--- src/rtl/seq_det_sched_pkg.sv ---
// Shared definitions for seq_det_sched: detector state encoding plus the
// next-state and output functions used by the time-shared engine.
package seq_det_sched_pkg;

  typedef enum logic [2:0] {
    ST_A = 3'd0,
    ST_B = 3'd1,
    ST_C = 3'd2,
    ST_D = 3'd3,
    ST_E = 3'd4,
    ST_F = 3'd5
  } state_t;

  // Encodings 6 and 7 fall into the default arm and behave like A.
  function automatic state_t next_state(input logic [2:0] s, input logic w);
    state_t n;
    case (s)
      ST_B:    n = w ? ST_C : ST_D;
      ST_C:    n = w ? ST_E : ST_D;
      ST_D:    n = w ? ST_F : ST_A;
      ST_E:    n = w ? ST_E : ST_D;
      ST_F:    n = w ? ST_C : ST_D;
      default: n = w ? ST_B : ST_A;
    endcase
    return n;
  endfunction

  function automatic logic is_hit(input logic [2:0] s);
    return (s == ST_E) || (s == ST_F);
  endfunction

endpackage

--- src/rtl/seq_det_sched_rr_arb.sv ---
// Round-robin arbiter: grants the first requester found searching upward
// from the slot after the last grant, wrapping from N-1 to 0.
module rr_arb #(
  parameter int N = 4
) (
  input  logic [N-1:0]         req,
  input  logic [$clog2(N)-1:0] last,
  output logic [N-1:0]         gnt
);

  localparam int LW = $clog2(N);

  logic [LW-1:0] idx;
  logic          found;

  // Rotating priority search; k=N revisits 'last' itself as lowest priority.
  always_comb begin
    gnt   = '0;
    found = 1'b0;
    idx   = '0;
    for (int unsigned k = 1; k <= N; k++) begin
      idx = LW'((32'(last) + k) % N);
      if (!found && req[idx]) begin
        gnt[idx] = 1'b1;
        found    = 1'b1;
      end
    end
  end

endmodule

--- src/rtl/seq_det_sched.sv ---
// Multi-channel pattern detector: NCH per-channel context registers served
// by one shared next-state engine, with one round-robin grant per cycle.
// Optional feature: define SEQ_DET_SCHED_STATS_EN for per-channel hit
// counters on the hit_cnt port.
module seq_det_sched
  import seq_det_sched_pkg::*;
#(
  parameter int NCH = 4
) (
  input  logic                    clk,
  input  logic                    reset,
  input  logic [NCH-1:0]          req,
  input  logic [NCH-1:0]          w,
  input  logic [NCH-1:0]          clr,
  output logic [NCH-1:0]          gnt,
  output logic                    out_valid,
  output logic [$clog2(NCH)-1:0]  out_ch,
  output logic                    out_z,
  output logic [NCH-1:0]          z_vec
`ifdef SEQ_DET_SCHED_STATS_EN
  ,
  output logic [NCH*16-1:0]       hit_cnt
`endif
);

  localparam int IW = $clog2(NCH);

  logic [2:0]     ctx   [NCH];
  logic [2:0]     ctx_d [NCH];
  logic [IW-1:0]  last_ptr;
  logic [NCH-1:0] elig;
  logic [NCH-1:0] arb_gnt;
  logic [IW-1:0]  gidx;
  logic [2:0]     eng_nxt;
  logic           any_gnt;

  // Cleared channels sit out this cycle; their bit stays pending.
  assign elig = req & ~clr;

  rr_arb #(.N(NCH)) u_arb (
    .req  (elig),
    .last (last_ptr),
    .gnt  (arb_gnt)
  );

  assign gnt     = reset ? '0 : arb_gnt;
  assign any_gnt = |gnt;

  // Shared engine: pick the granted channel's context and compute its next state.
  always_comb begin
    gidx = '0;
    for (int unsigned i = 0; i < NCH; i++) begin
      if (gnt[i]) gidx = IW'(i);
    end
    eng_nxt = next_state(ctx[gidx], w[gidx]);
    for (int unsigned i = 0; i < NCH; i++) begin
      ctx_d[i] = ctx[i];
      if (clr[i])      ctx_d[i] = ST_A;
      else if (gnt[i]) ctx_d[i] = eng_nxt;
    end
  end

  // Context, pointer and report registers.
  always_ff @(posedge clk) begin
    if (reset) begin
      for (int unsigned i = 0; i < NCH; i++) ctx[i] <= ST_A;
      last_ptr  <= IW'(NCH - 1);
      out_valid <= 1'b0;
      out_ch    <= '0;
      out_z     <= 1'b0;
    end else begin
      for (int unsigned i = 0; i < NCH; i++) ctx[i] <= ctx_d[i];
      out_valid <= any_gnt;
      if (any_gnt) begin
        last_ptr <= gidx;
        out_ch   <= gidx;
        out_z    <= is_hit(eng_nxt);
      end
    end
  end

  // Per-channel detector output straight from the context registers.
  always_comb begin
    z_vec = '0;
    for (int unsigned i = 0; i < NCH; i++) z_vec[i] = is_hit(ctx[i]);
  end

`ifdef SEQ_DET_SCHED_STATS_EN
  logic [15:0] hits [NCH];

  // Count entries into E/F per channel, saturating at all-ones.
  always_ff @(posedge clk) begin
    for (int unsigned i = 0; i < NCH; i++) begin
      if (reset || clr[i]) begin
        hits[i] <= '0;
      end else if (gnt[i] && !is_hit(ctx[i]) && is_hit(eng_nxt) && (hits[i] != '1)) begin
        hits[i] <= hits[i] + 16'd1;
      end
    end
  end

  // Flatten counters onto the output bus.
  always_comb begin
    hit_cnt = '0;
    for (int unsigned i = 0; i < NCH; i++) hit_cnt[16*i +: 16] = hits[i];
  end
`endif

endmodule

--- config.mk ---
export PLATFORM = asap7
export DESIGN_NAME = seq_det_sched
export DESIGN_NICKNAME = d
export VERILOG_FILES = /design/src/rtl/seq_det_sched_pkg.sv /design/src/rtl/seq_det_sched_rr_arb.sv /design/src/rtl/seq_det_sched.sv
export SDC_FILE = /design/constraint.sdc
export NUM_CORES = 1
export LEC_CHECK = 0
export ABC_AREA = 0
export BUFFER_PORTS_ARGS = -buffer_cell BUFx4_ASAP7_75t_R
export CAP_MARGIN = 5
export CORE_MARGIN = 1
export CORE_UTILIZATION = 55
export CORNER = BC
export DETAILED_ROUTE_END_ITERATION = 8
export PLACE_DENSITY = 0.74
export SKIP_CTS_REPAIR_TIMING = 1
export SKIP_LAST_GASP = 1
export SLEW_MARGIN = 15
export SYNTH_ARGS = -nofsm -noshare
export SYNTH_HDL_FRONTEND = slang
export SYNTH_SLANG_ARGS = --single-unit
--- constraint.sdc ---
# times in ps, capacitances in fF
create_clock -name clk -period 930 [get_ports clk]
set_input_delay 232.5 -clock clk [delete_from_list [all_inputs] [get_ports clk]]
set_output_delay 232.5 -clock clk [all_outputs]
set_load 2 [all_outputs]
# Word-level counts from Yosys, hierarchy flattened
# Memories as Yosys holds them, arrays and structs flattened.
# Cells that the tools add are included.
# totals
register_bits,6
ramBits,12
inputBits,14
out_inout_bits,12
wordCells,109
memories,1
# classes
n_addsub,4
magnitude_cmp,9
n_eq_ne,15
muxes,49
n_bitwise,9
n_reduce_logical,18
# mem_list
memory,words,width,rd,rd_ports_with_merged_regs,write_ports,line,source
ctx,4,3,5,0,4,seq_det_sched.sv:28,logic [2:0] ctx [NCH];
# ops
cell,n
$mux W3,14
$eq A3 B3 Y1 const B,12
$mux W4,5
$mux W1,18
$lt A2 B3 Y1 const B,5
$or A4 B4 Y4,3
$bmux W1 S2,5
$pmux W3 S3,1
$demux W1 S2,4
$ge A2 B1 Y1 const B,4
$logic_and A1 B1 Y1,7
$eq A3 B2 Y1 const B,2
$logic_or A1 B1 Y1,5
$add A2 B1 Y2 const B,2
$add A2 B2 Y2 const B,2
$and A4 B4 Y4,1
$mux W2,2
$not A4 Y4,1
$or A1 B1 Y1,4
$reduce_or A2 Y1,2
$reduce_or A4 Y1,1
$eq A3 B1 Y1 const B,1
$logic_not A1 Y1,3

# Longest topological paths before layout
# Gate-level depths: netlist of the first run.
# logic_depth
ltp_word,25
depth_mapped,12
mapped_depth_nobuf,11

# By module
# A second synthesis of the first run with hierarchy kept.
# unflattened
hier_cells,174
hier_area_um2,19.945
# by_module_without_submodules
mod,instances,cells_per_inst,area_per_inst_um2,seq_area_each_um2
seq_det_sched,1,155,17.890,5.249
rr_arb,1,19,2.056,0.000

# Worst setup path before layout of the first run
# Ideal clock, no wire load.
# synth_timing
path_kind,input-to-output
start,input clr[0]
end,output gnt[1]
t_arrival_ps,376.8
required_ps,697.5
slack_ps,320.7
path_stages,7
path_buffers,1
path_cell_list,INVx1 > AO221x1 > OR4x2 > AO21x2 > BUFx6f > AO21x1 > INVx2
# synth_between
elab_chain_cells,15
elab_cells_between_ends,27
classes_between,mux (16); bitwise (5); reduce/logical (6)
# synth_rtl
item,line,source
start: declaration,seq_det_sched.sv:14,"input logic [NCH-1:0] clr,"
$not A4 Y4 *,seq_det_sched.sv:38,assign elig = req & ~clr;
$and A4 B4 Y4 *,seq_det_sched.sv:38,
$bmux W1 S2,seq_det_sched_rr_arb.sv:23,if (!found && req[idx]) begin
$mux W1 (not written as such),seq_det_sched_rr_arb.sv:23,
$mux W1,seq_det_sched_rr_arb.sv:23,
$logic_not A1 Y1,seq_det_sched_rr_arb.sv:23,
$logic_and A1 B1 Y1,seq_det_sched_rr_arb.sv:23,
$mux W1,seq_det_sched_rr_arb.sv:23,
$logic_not A1 Y1,seq_det_sched_rr_arb.sv:23,
$logic_and A1 B1 Y1,seq_det_sched_rr_arb.sv:23,
$mux W1,seq_det_sched_rr_arb.sv:23,
$logic_not A1 Y1,seq_det_sched_rr_arb.sv:23,
$logic_and A1 B1 Y1,seq_det_sched_rr_arb.sv:23,
$mux W4 *,seq_det_sched_rr_arb.sv:23,
$mux W4 *,seq_det_sched.sv:46,assign gnt = reset ? '0 : arb_gnt;
end: declaration,seq_det_sched.sv:15,"output logic [NCH-1:0] gnt,"
# Every way passes the cells marked *; elsewhere a longest branch is shown, timed or not. The select of a mux whose other input is x is not followed.

# Worst setup path after layout of the first run
# layout_timing
start,input clr[3]
end,output gnt[2]
# Same word-level chain as after synthesis.

==> results of run 1 <==
-- power by group through the flow --
stage	clock, uW	sequential [uW]	combinational (uW)
after global placement	0	36.2	38.8
after detailed placement	0	36.3	39.2
after CTS	16.9	35.1	39.4
after global routing	18.0	35.3	41.0
after floorplan	0	35.6	34.2
final	16.9	35.1	39.5
-- metrics by stage --
| step | total power (uW) | utilization |
|---|---|---|
| after floorplan | 69.8 | - |
| after global placement | 75.0 | 0.656 |
| after detailed placement | 75.5 | 0.656 |
| after CTS | 91.4 | 0.665 |
| after global routing | 94.2 | 0.665 |
| final | 91.5 | 0.665 |
-- flip-flops by register name, indices dropped and copies added (netlist names) --
name       count
out_valid      1
out_ch         2
out_z          1
ctx           12
last_ptr       2
-- cell usage after synthesis --
cell type / instances
NAND2x1: 19
OR4x1: 4
INVx5: 1
AO221x1: 4
AO21x1: 13
NAND3x1: 1
DFFHQNx1: 18
OAI21x1: 2
AND4x1: 3
OA21x2: 4
NOR2x1: 8
AO22x1: 5
AND3x1: 10
INVx2: 4
AOI22x1: 3
OR2x2: 2
NOR2x2: 1
AO32x1: 3
BUFx6f: 3
OA211x2: 13
BUFx3: 2
BUFx2: 4
NOR3x1: 3
OR3x4: 1
AOI21x1: 4
AO21x2: 1
AOI211x1: 1
AO211x2: 2
OR3x1: 6
OA31x2: 4
OA22x2: 1
AND2x2: 17
AO31x2: 1
AOI221x1: 1
OAI22x1: 1
INVx1: 22
AO32x2: 1
OR3x2: 3
OR4x2: 1
-- final cells by class --
class	count	share of cell area
Inverter	27	0.0489
Sequential cell	18	0.198
Multi-Input combinational cell	143	0.594
Timing Repair Buffer	25	0.0962
Tap cell	46	0.0506
Clock buffer	4	0.0126
-- worst min-delay path by stage --
stage	start	endpoint	cells past startpoint
floorplan	out_ch[1]	out_ch[1]	2
detailed placement	out_ch[1]	out_ch[1]	2
finish	out_ch[1]	out_ch[1]	2
global placement	out_ch[1]	out_ch[1]	2
global route	out_ch[1]	out_ch[1]	2
CTS	out_ch[1]	out_ch[1]	2
-- logic make-up after synthesis --
group,after synthesis,synth area share
compound gates,64,0.356
buf+inv,36,0.0949
flops,18,0.226
simple gates,79,0.322
-- per-layer routing --
metal | vias to the layer above | GRT usage
M2 | 1034 | 0.188
M1 | 747 | -
M3 | 121 | 0.196
M4 | 22 | 0.0262
M5 | 0 | 0.0169
M6 | 0 | 0
M7 | - | 0
-- critical path, delay by kind of cell --
kind	cells	cell delay [ps]
buffers and inverters	4	73
and+or+nand+nor	1	47
AOI/OAI and AO/OA	2	80
==> results.py, run 1 <==
metrics = {
    "outcome": {
        "status": "finished clean",
    },
    "sta": {
        "drv_slew": 0,
        "fin_crit_sh": 0.718,
        "period_needed_ps": 668,
        "hold_slack_ps": 50.0,
        "rsz0062_at_grt": "no",
        "setup_tns_ps": 0,
        "worst_slew_pin_slew_ps": 116,
        "setup_violations": 0,
        "fmax_mhz": 1500,
        "worst_slack_ps": 262,
        "skew_ps": 2.44,
        "hold_viol": 0,
        "slew_headroom": 0.638,
    },
    "power": {
        "leakage_uw": 0.0171,
        "p_clk_frac": 0.185,
        "vdd_drop_max_uv": 1140,
        "pwr-share-comb": 0.431,
        "pwr-share-seq": 0.384,
        "powerDensity_mw_per_mm2": 3450,
        "p_int_uw": 57.5,
        "p_sw_frac": 0.371,
        "switching_power_uw": 34.0,
    },
    "run": {
        "max_cap_violations": 0,
    },
    "placement": {
        "dpl.cell_count": 259,
        "place_congestion": 0.484,
        "placed_area_sq_um": 26.2,
        "post-place-ws_ps": 264,
        "portBuffers": 25,
        "dp_hpwl_microns": 394,
    },
    "cells_and_area": {
        "mostFrequentLayoutCells": "BUFx4 (25), INVx1 (22), NAND2x1 (19), DFFHQNx1 (18), AND2x2 (17)",
        "multi_input_area_sq_um": 15.7,
        "final_cells": 263,
        "final_area_sq_um": 26.5,
        "fillerInstances": 229,
        "synthToLayoutAreaGrowth_pct": 14.3,
        "diodes": 0,
        "drive_gt1_frac": 0.396,
        "final-seq-area_sq_um": 5.25,
        "final_common_cell": "BUFx4",
        "fin_nets": 232,
    },
    "critical_path": {
        "crit_start": "clr[3]",
        "path_common_cell": "BUFx4",
        "cp.arrival_ps": 436,
        "cp_slowest_cell": "AOI221x1",
        "critPathMaxFanout": 12,
        "end_kind": "output pin",
        "cp.required_ps": 698,
        "max_stage_delay_ps": 56,
        "endpoint": "gnt[2]",
        "worstPathCellList": "BUFx4 > INVx1 > AO32x1 > AOI221x1 > NAND2x1 > INVx2 > BUFx4",
        "r2r-start": "last_ptr[1]",
        "rr_endpoint": "ctx[2][0]",
        "worstSetupStartpointType": "input pin",
        "reg2regPathDepth": 11,
        "criticalPathCategory": "in -> out",
        "reg2reg_slack_ps": 550,
    },
    "grt": {
        "grt_max_degree": 16,
        "grt_pass1_wl_microns": 805,
        "grtUsageTotal": 0.0889,
        "grt_overflow": 0,
        "grt_pass1_vias": 1796,
    },
    "yosys": {
        "netlist.area_leader.share": 0.226,
        "yosysSeqAreaShare": 0.226,
        "synth_area_per_cell_sq_um": 0.118,
        "ys_ff_latch": 18,
        "synth_cell_types": 39,
        "synthCells": 197,
        "syn-cell-area_sq_um": 23.2,
        "syn_nets": 211,
        "yosys-top-cells-area": "DFFHQNx1 (23%), NAND2x1 (7.2%), OA211x2 (6.5%)",
        "synth_warnings": 1,
        "yosysTopAreaCell": "DFFHQNx1",
    },
    "route": {
        "wl_m2_microns": 174,
        "wl_m4_microns": 45,
        "postRouteWirelength_microns": 488,
        "drc": 0,
        "routed_via_density": 7.32,
        "first_iter_violations": 56,
        "drtAntennaViolNets": 0,
        "wl_per_cell_microns": 1.86,
        "routed-wl-m3_microns": 253,
        "vias": 1924,
        "first_pass_iters": 4,
        "highest_layer": "M5",
    },
    "die": {
        "rows": 23,
        "ios": 26,
        "die_h_microns": 8.49,
        "coreArea_sq_um": 39.9,
        "die_x_microns": 8.49,
        "initial_utilization": 0.581,
        "die_area_sq_um": 72.1,
    },
    "cts": {
        "root_buffer": "BUFx2",
        "htreeDepth": 1,
        "cts_sinks": 18,
        "numCtsBuffers": 3,
        "clkSlewWorstSetupHoldPaths_ps": 25,
        "clock_latency_ps": 34,
        "cts_tree": "built",
        "cts_buffer_depth": 2,
    },
    "worst_hold_path": {
        "min_path_type": "reg -> reg",
    },
}
Power figures use the tool's default switching activity.
==> inputs of run 2 (changes only) <==
--- a/config.mk
+++ b/config.mk
@@ -5,11 +5,11 @@
 export SDC_FILE = /design/constraint.sdc
 export NUM_CORES = 1
 export LEC_CHECK = 0
-export ABC_AREA = 0
+export ABC_AREA = 1
 export BUFFER_PORTS_ARGS = -buffer_cell BUFx4_ASAP7_75t_R
 export CAP_MARGIN = 5
 export CORE_MARGIN = 1
-export CORE_UTILIZATION = 55
+export CORE_UTILIZATION = 53
 export CORNER = BC
 export DETAILED_ROUTE_END_ITERATION = 8
 export PLACE_DENSITY = 0.74
==> constraint.sdc (replaced) <==
# times in ps, capacitances in fF
create_clock -name clk -period 580 [get_ports clk]
set_input_delay 145 -clock clk [delete_from_list [all_inputs] [get_ports clk]]
set_output_delay 145 -clock clk [all_outputs]
set_load 2 [all_outputs]
==> results.py, run 2 <==
metrics = {
    "critical_path": {
        "worstPathCellList": "BUFx4 > INVx1 > OAI21x1 > NAND2x1 > NAND2x2 > NOR2x2 > NAND2x1 > INVx1 > AO221x1 > NAND2x1 > INVx1 > BUFx4",
        "end_kind": "output pin",
        "cp.arrival_ps": 357,
        "reg2reg_slack_ps": 167,
        "cp.required_ps": 435,
        "max_stage_delay_ps": 27,
        "criticalPathCategory": "in -> out",
        "worstSetupStartpointType": "input pin",
        "rr_endpoint": "ctx[3][1]",
        "reg2regPathDepth": 15,
        "cp_slowest_cell": "BUFx4",
        "r2r-start": "last_ptr[0]",
        "critPathMaxFanout": 5,
    },
    "sta": {
        "period_needed_ps": 502,
        "skew_ps": 2.92,
        "drv_slew": 0,
        "fin_crit_sh": 0.865,
        "hold_slack_ps": 45.8,
        "worst_slew_pin_slew_ps": 109,
        "slew_headroom": 0.660,
        "hold_viol": 0,
        "setup_violations": 0,
        "fmax_mhz": 1990,
        "setup_tns_ps": 0,
        "rsz0062_at_grt": "no",
    },
    "route": {
        "routed_via_density": 6.21,
        "first_pass_iters": 3,
        "wl_per_cell_microns": 1.55,
        "drc": 0,
        "postRouteWirelength_microns": 457,
        "vias": 1827,
        "first_iter_violations": 17,
        "drtAntennaViolNets": 0,
    },
    "worst_hold_path": {
        "min_path_type": "reg -> reg",
        "hp-start": "ctx[2][0]",
        "min_path_cells": 2,
        "hold-path-endpoint": "ctx[2][0]",
    },
    "cts": {
        "clkSlewWorstSetupHoldPaths_ps": 24,
        "cts_tree": "built",
        "cts_buffer_depth": 2,
        "htreeDepth": 1,
        "cts_sinks": 18,
        "root_buffer": "BUFx2",
        "numCtsBuffers": 3,
        "clock_latency_ps": 34,
    },
    "outcome": {
        "status": "finished clean",
    },
    "placement": {
        "portBuffers": 25,
        "place_congestion": 0.492,
        "dpl.cell_count": 290,
        "dp_hpwl_microns": 390,
    },
    "yosys": {
        "synth.most_common_cell": "AOI21x1",
        "synth_warnings": 1,
        "yosys-top-cells-area": "DFFHQNx1 (20%), AOI21x1 (15%), OAI21x1 (10%)",
        "synthCells": 224,
        "synthFlopType": "DFFHQNx1",
        "syn-cell-area_sq_um": 25.8,
        "synth_area_per_cell_sq_um": 0.115,
        "yosysSeqAreaShare": 0.203,
        "ys_ff_latch": 18,
        "yosysTopAreaCell": "DFFHQNx1",
        "synth_cell_types": 30,
        "syn_nets": 238,
        "async_flop_share": 0,
        "synth_common_cells": "AOI21x1 (34), INVx1 (33), NOR2x1 (23), OAI21x1 (23), NAND2x1 (22)",
        "netlist.area_leader.share": 0.203,
    },
    "grt": {
        "grt_max_degree": 14,
        "grt_pass1_vias": 1800,
        "grt_pass1_wl_microns": 784,
        "grt_overflow": 0,
        "grtUsageTotal": 0.0764,
    },
    "power": {
        "powerDensity_mw_per_mm2": 14200,
        "vdd_drop_max_uv": 2480,
        "power_uw": 408,
        "leakage_uw": 0.0171,
    },
    "cells_and_area": {
        "fin_nets": 259,
        "synthToLayoutAreaGrowth_pct": 11.7,
        "final_common_cell": "AOI21x1",
        "drive_gt1_frac": 0.221,
        "fillerInstances": 277,
        "reg_top3": "ctx x12, last_ptr x2, out_ch x2",
        "mostFrequentLayoutCells": "AOI21x1 (34), INVx1 (33), BUFx4 (25), OAI21x1 (23), NOR2x1 (23)",
        "final_cells": 294,
        "top_register": "ctx",
        "diodes": 0,
        "largest_reg_flops": 12,
    },
    "run": {
        "max_cap_violations": 0,
    },
    "die": {
        "die_h_microns": 8.98,
        "rows": 25,
        "coreArea_sq_um": 46.7,
        "initial_utilization": 0.553,
        "die_x_microns": 8.98,
        "ios": 26,
        "die_area_sq_um": 80.6,
    },
}
[run 2: cell count changes after synthesis, sizes merged, moves of 10 or more]
cell	previous run	this run
AND2	17	4
AOI21	4	34
NOR2	9	26
OA211	13	1
OAI21	2	23
OR3	10	0
[run 2: how the worst max path moves through the flow]
stage               startpoint  slack (ps)     end  depth (start not counted)
finish                  req[1]          78  gnt[0]                         12
global route            req[1]          68  gnt[0]                         12
CTS                     req[1]          79  gnt[0]                         12
detailed placement      req[1]          79  gnt[0]                         12
global placement        clr[0]          83  gnt[0]                         11
floorplan               req[3]         138  gnt[0]                         10
[run 2: kinds of logic after synthesis]
| logic type | Yosys count | share of synthesized area |
|---|---|---|
| flops | 18 | 0.203 |
| buf+inv | 45 | 0.116 |
| xor+xnor | 4 | 0.0249 |
| compound gates | 83 | 0.355 |
| simple gates | 74 | 0.300 |
[run 2: power breakdown]
part | leakage (uW) | internal (uW) | switching (uW)
Combinational | 0.0140 | 111 | 185
Sequential | 0.00289 | 69.8 | 15.4
Clock | 0.000217 | 11.2 | 15.7
Total | 0.0171 | 192 | 216
[run 2: metal layers]
| layer | up-vias | GRT usage | wire, microns |
|---|---|---|---|
| M2 | 956 | 0.184 | 194 |
| M1 | 770 | - | - |
| M7 | - | 0 | 0 |
| M3 | 83 | 0.146 | 206 |
| M4 | 18 | 0.0189 | 42 |
| M6 | 0 | 0 | 0 |
| M5 | 0 | 0.0209 | 14 |
[run 2: final cells by class]
cell class              count  area [sq um]  share of cell area
clock buffers               4         0.335              0.0116
well taps                  50          1.46              0.0506
multi-input cells         161          17.6               0.609
flip-flops and latches     18          5.25               0.182
repair buffers             26          2.64              0.0915
inverters                  35          1.60              0.0556
[run 2: worst max-delay path, delay by kind of cell]
family	cells	cell delay, ps
and+or+nand+nor	5	75
buffers and inverters	5	92
AOI/OAI and AO/OA	2	43
[run 2: metrics by stage]
step	setup slack (ps)	utilization	instance area (sq um)
after floorplan	138	-	25.8
after global placement	82.6	0.611	28.5
after detailed placement	78.6	0.611	28.5
after CTS	78.6	0.618	28.8
after global routing	67.9	0.618	28.8
final	78.0	0.618	28.8
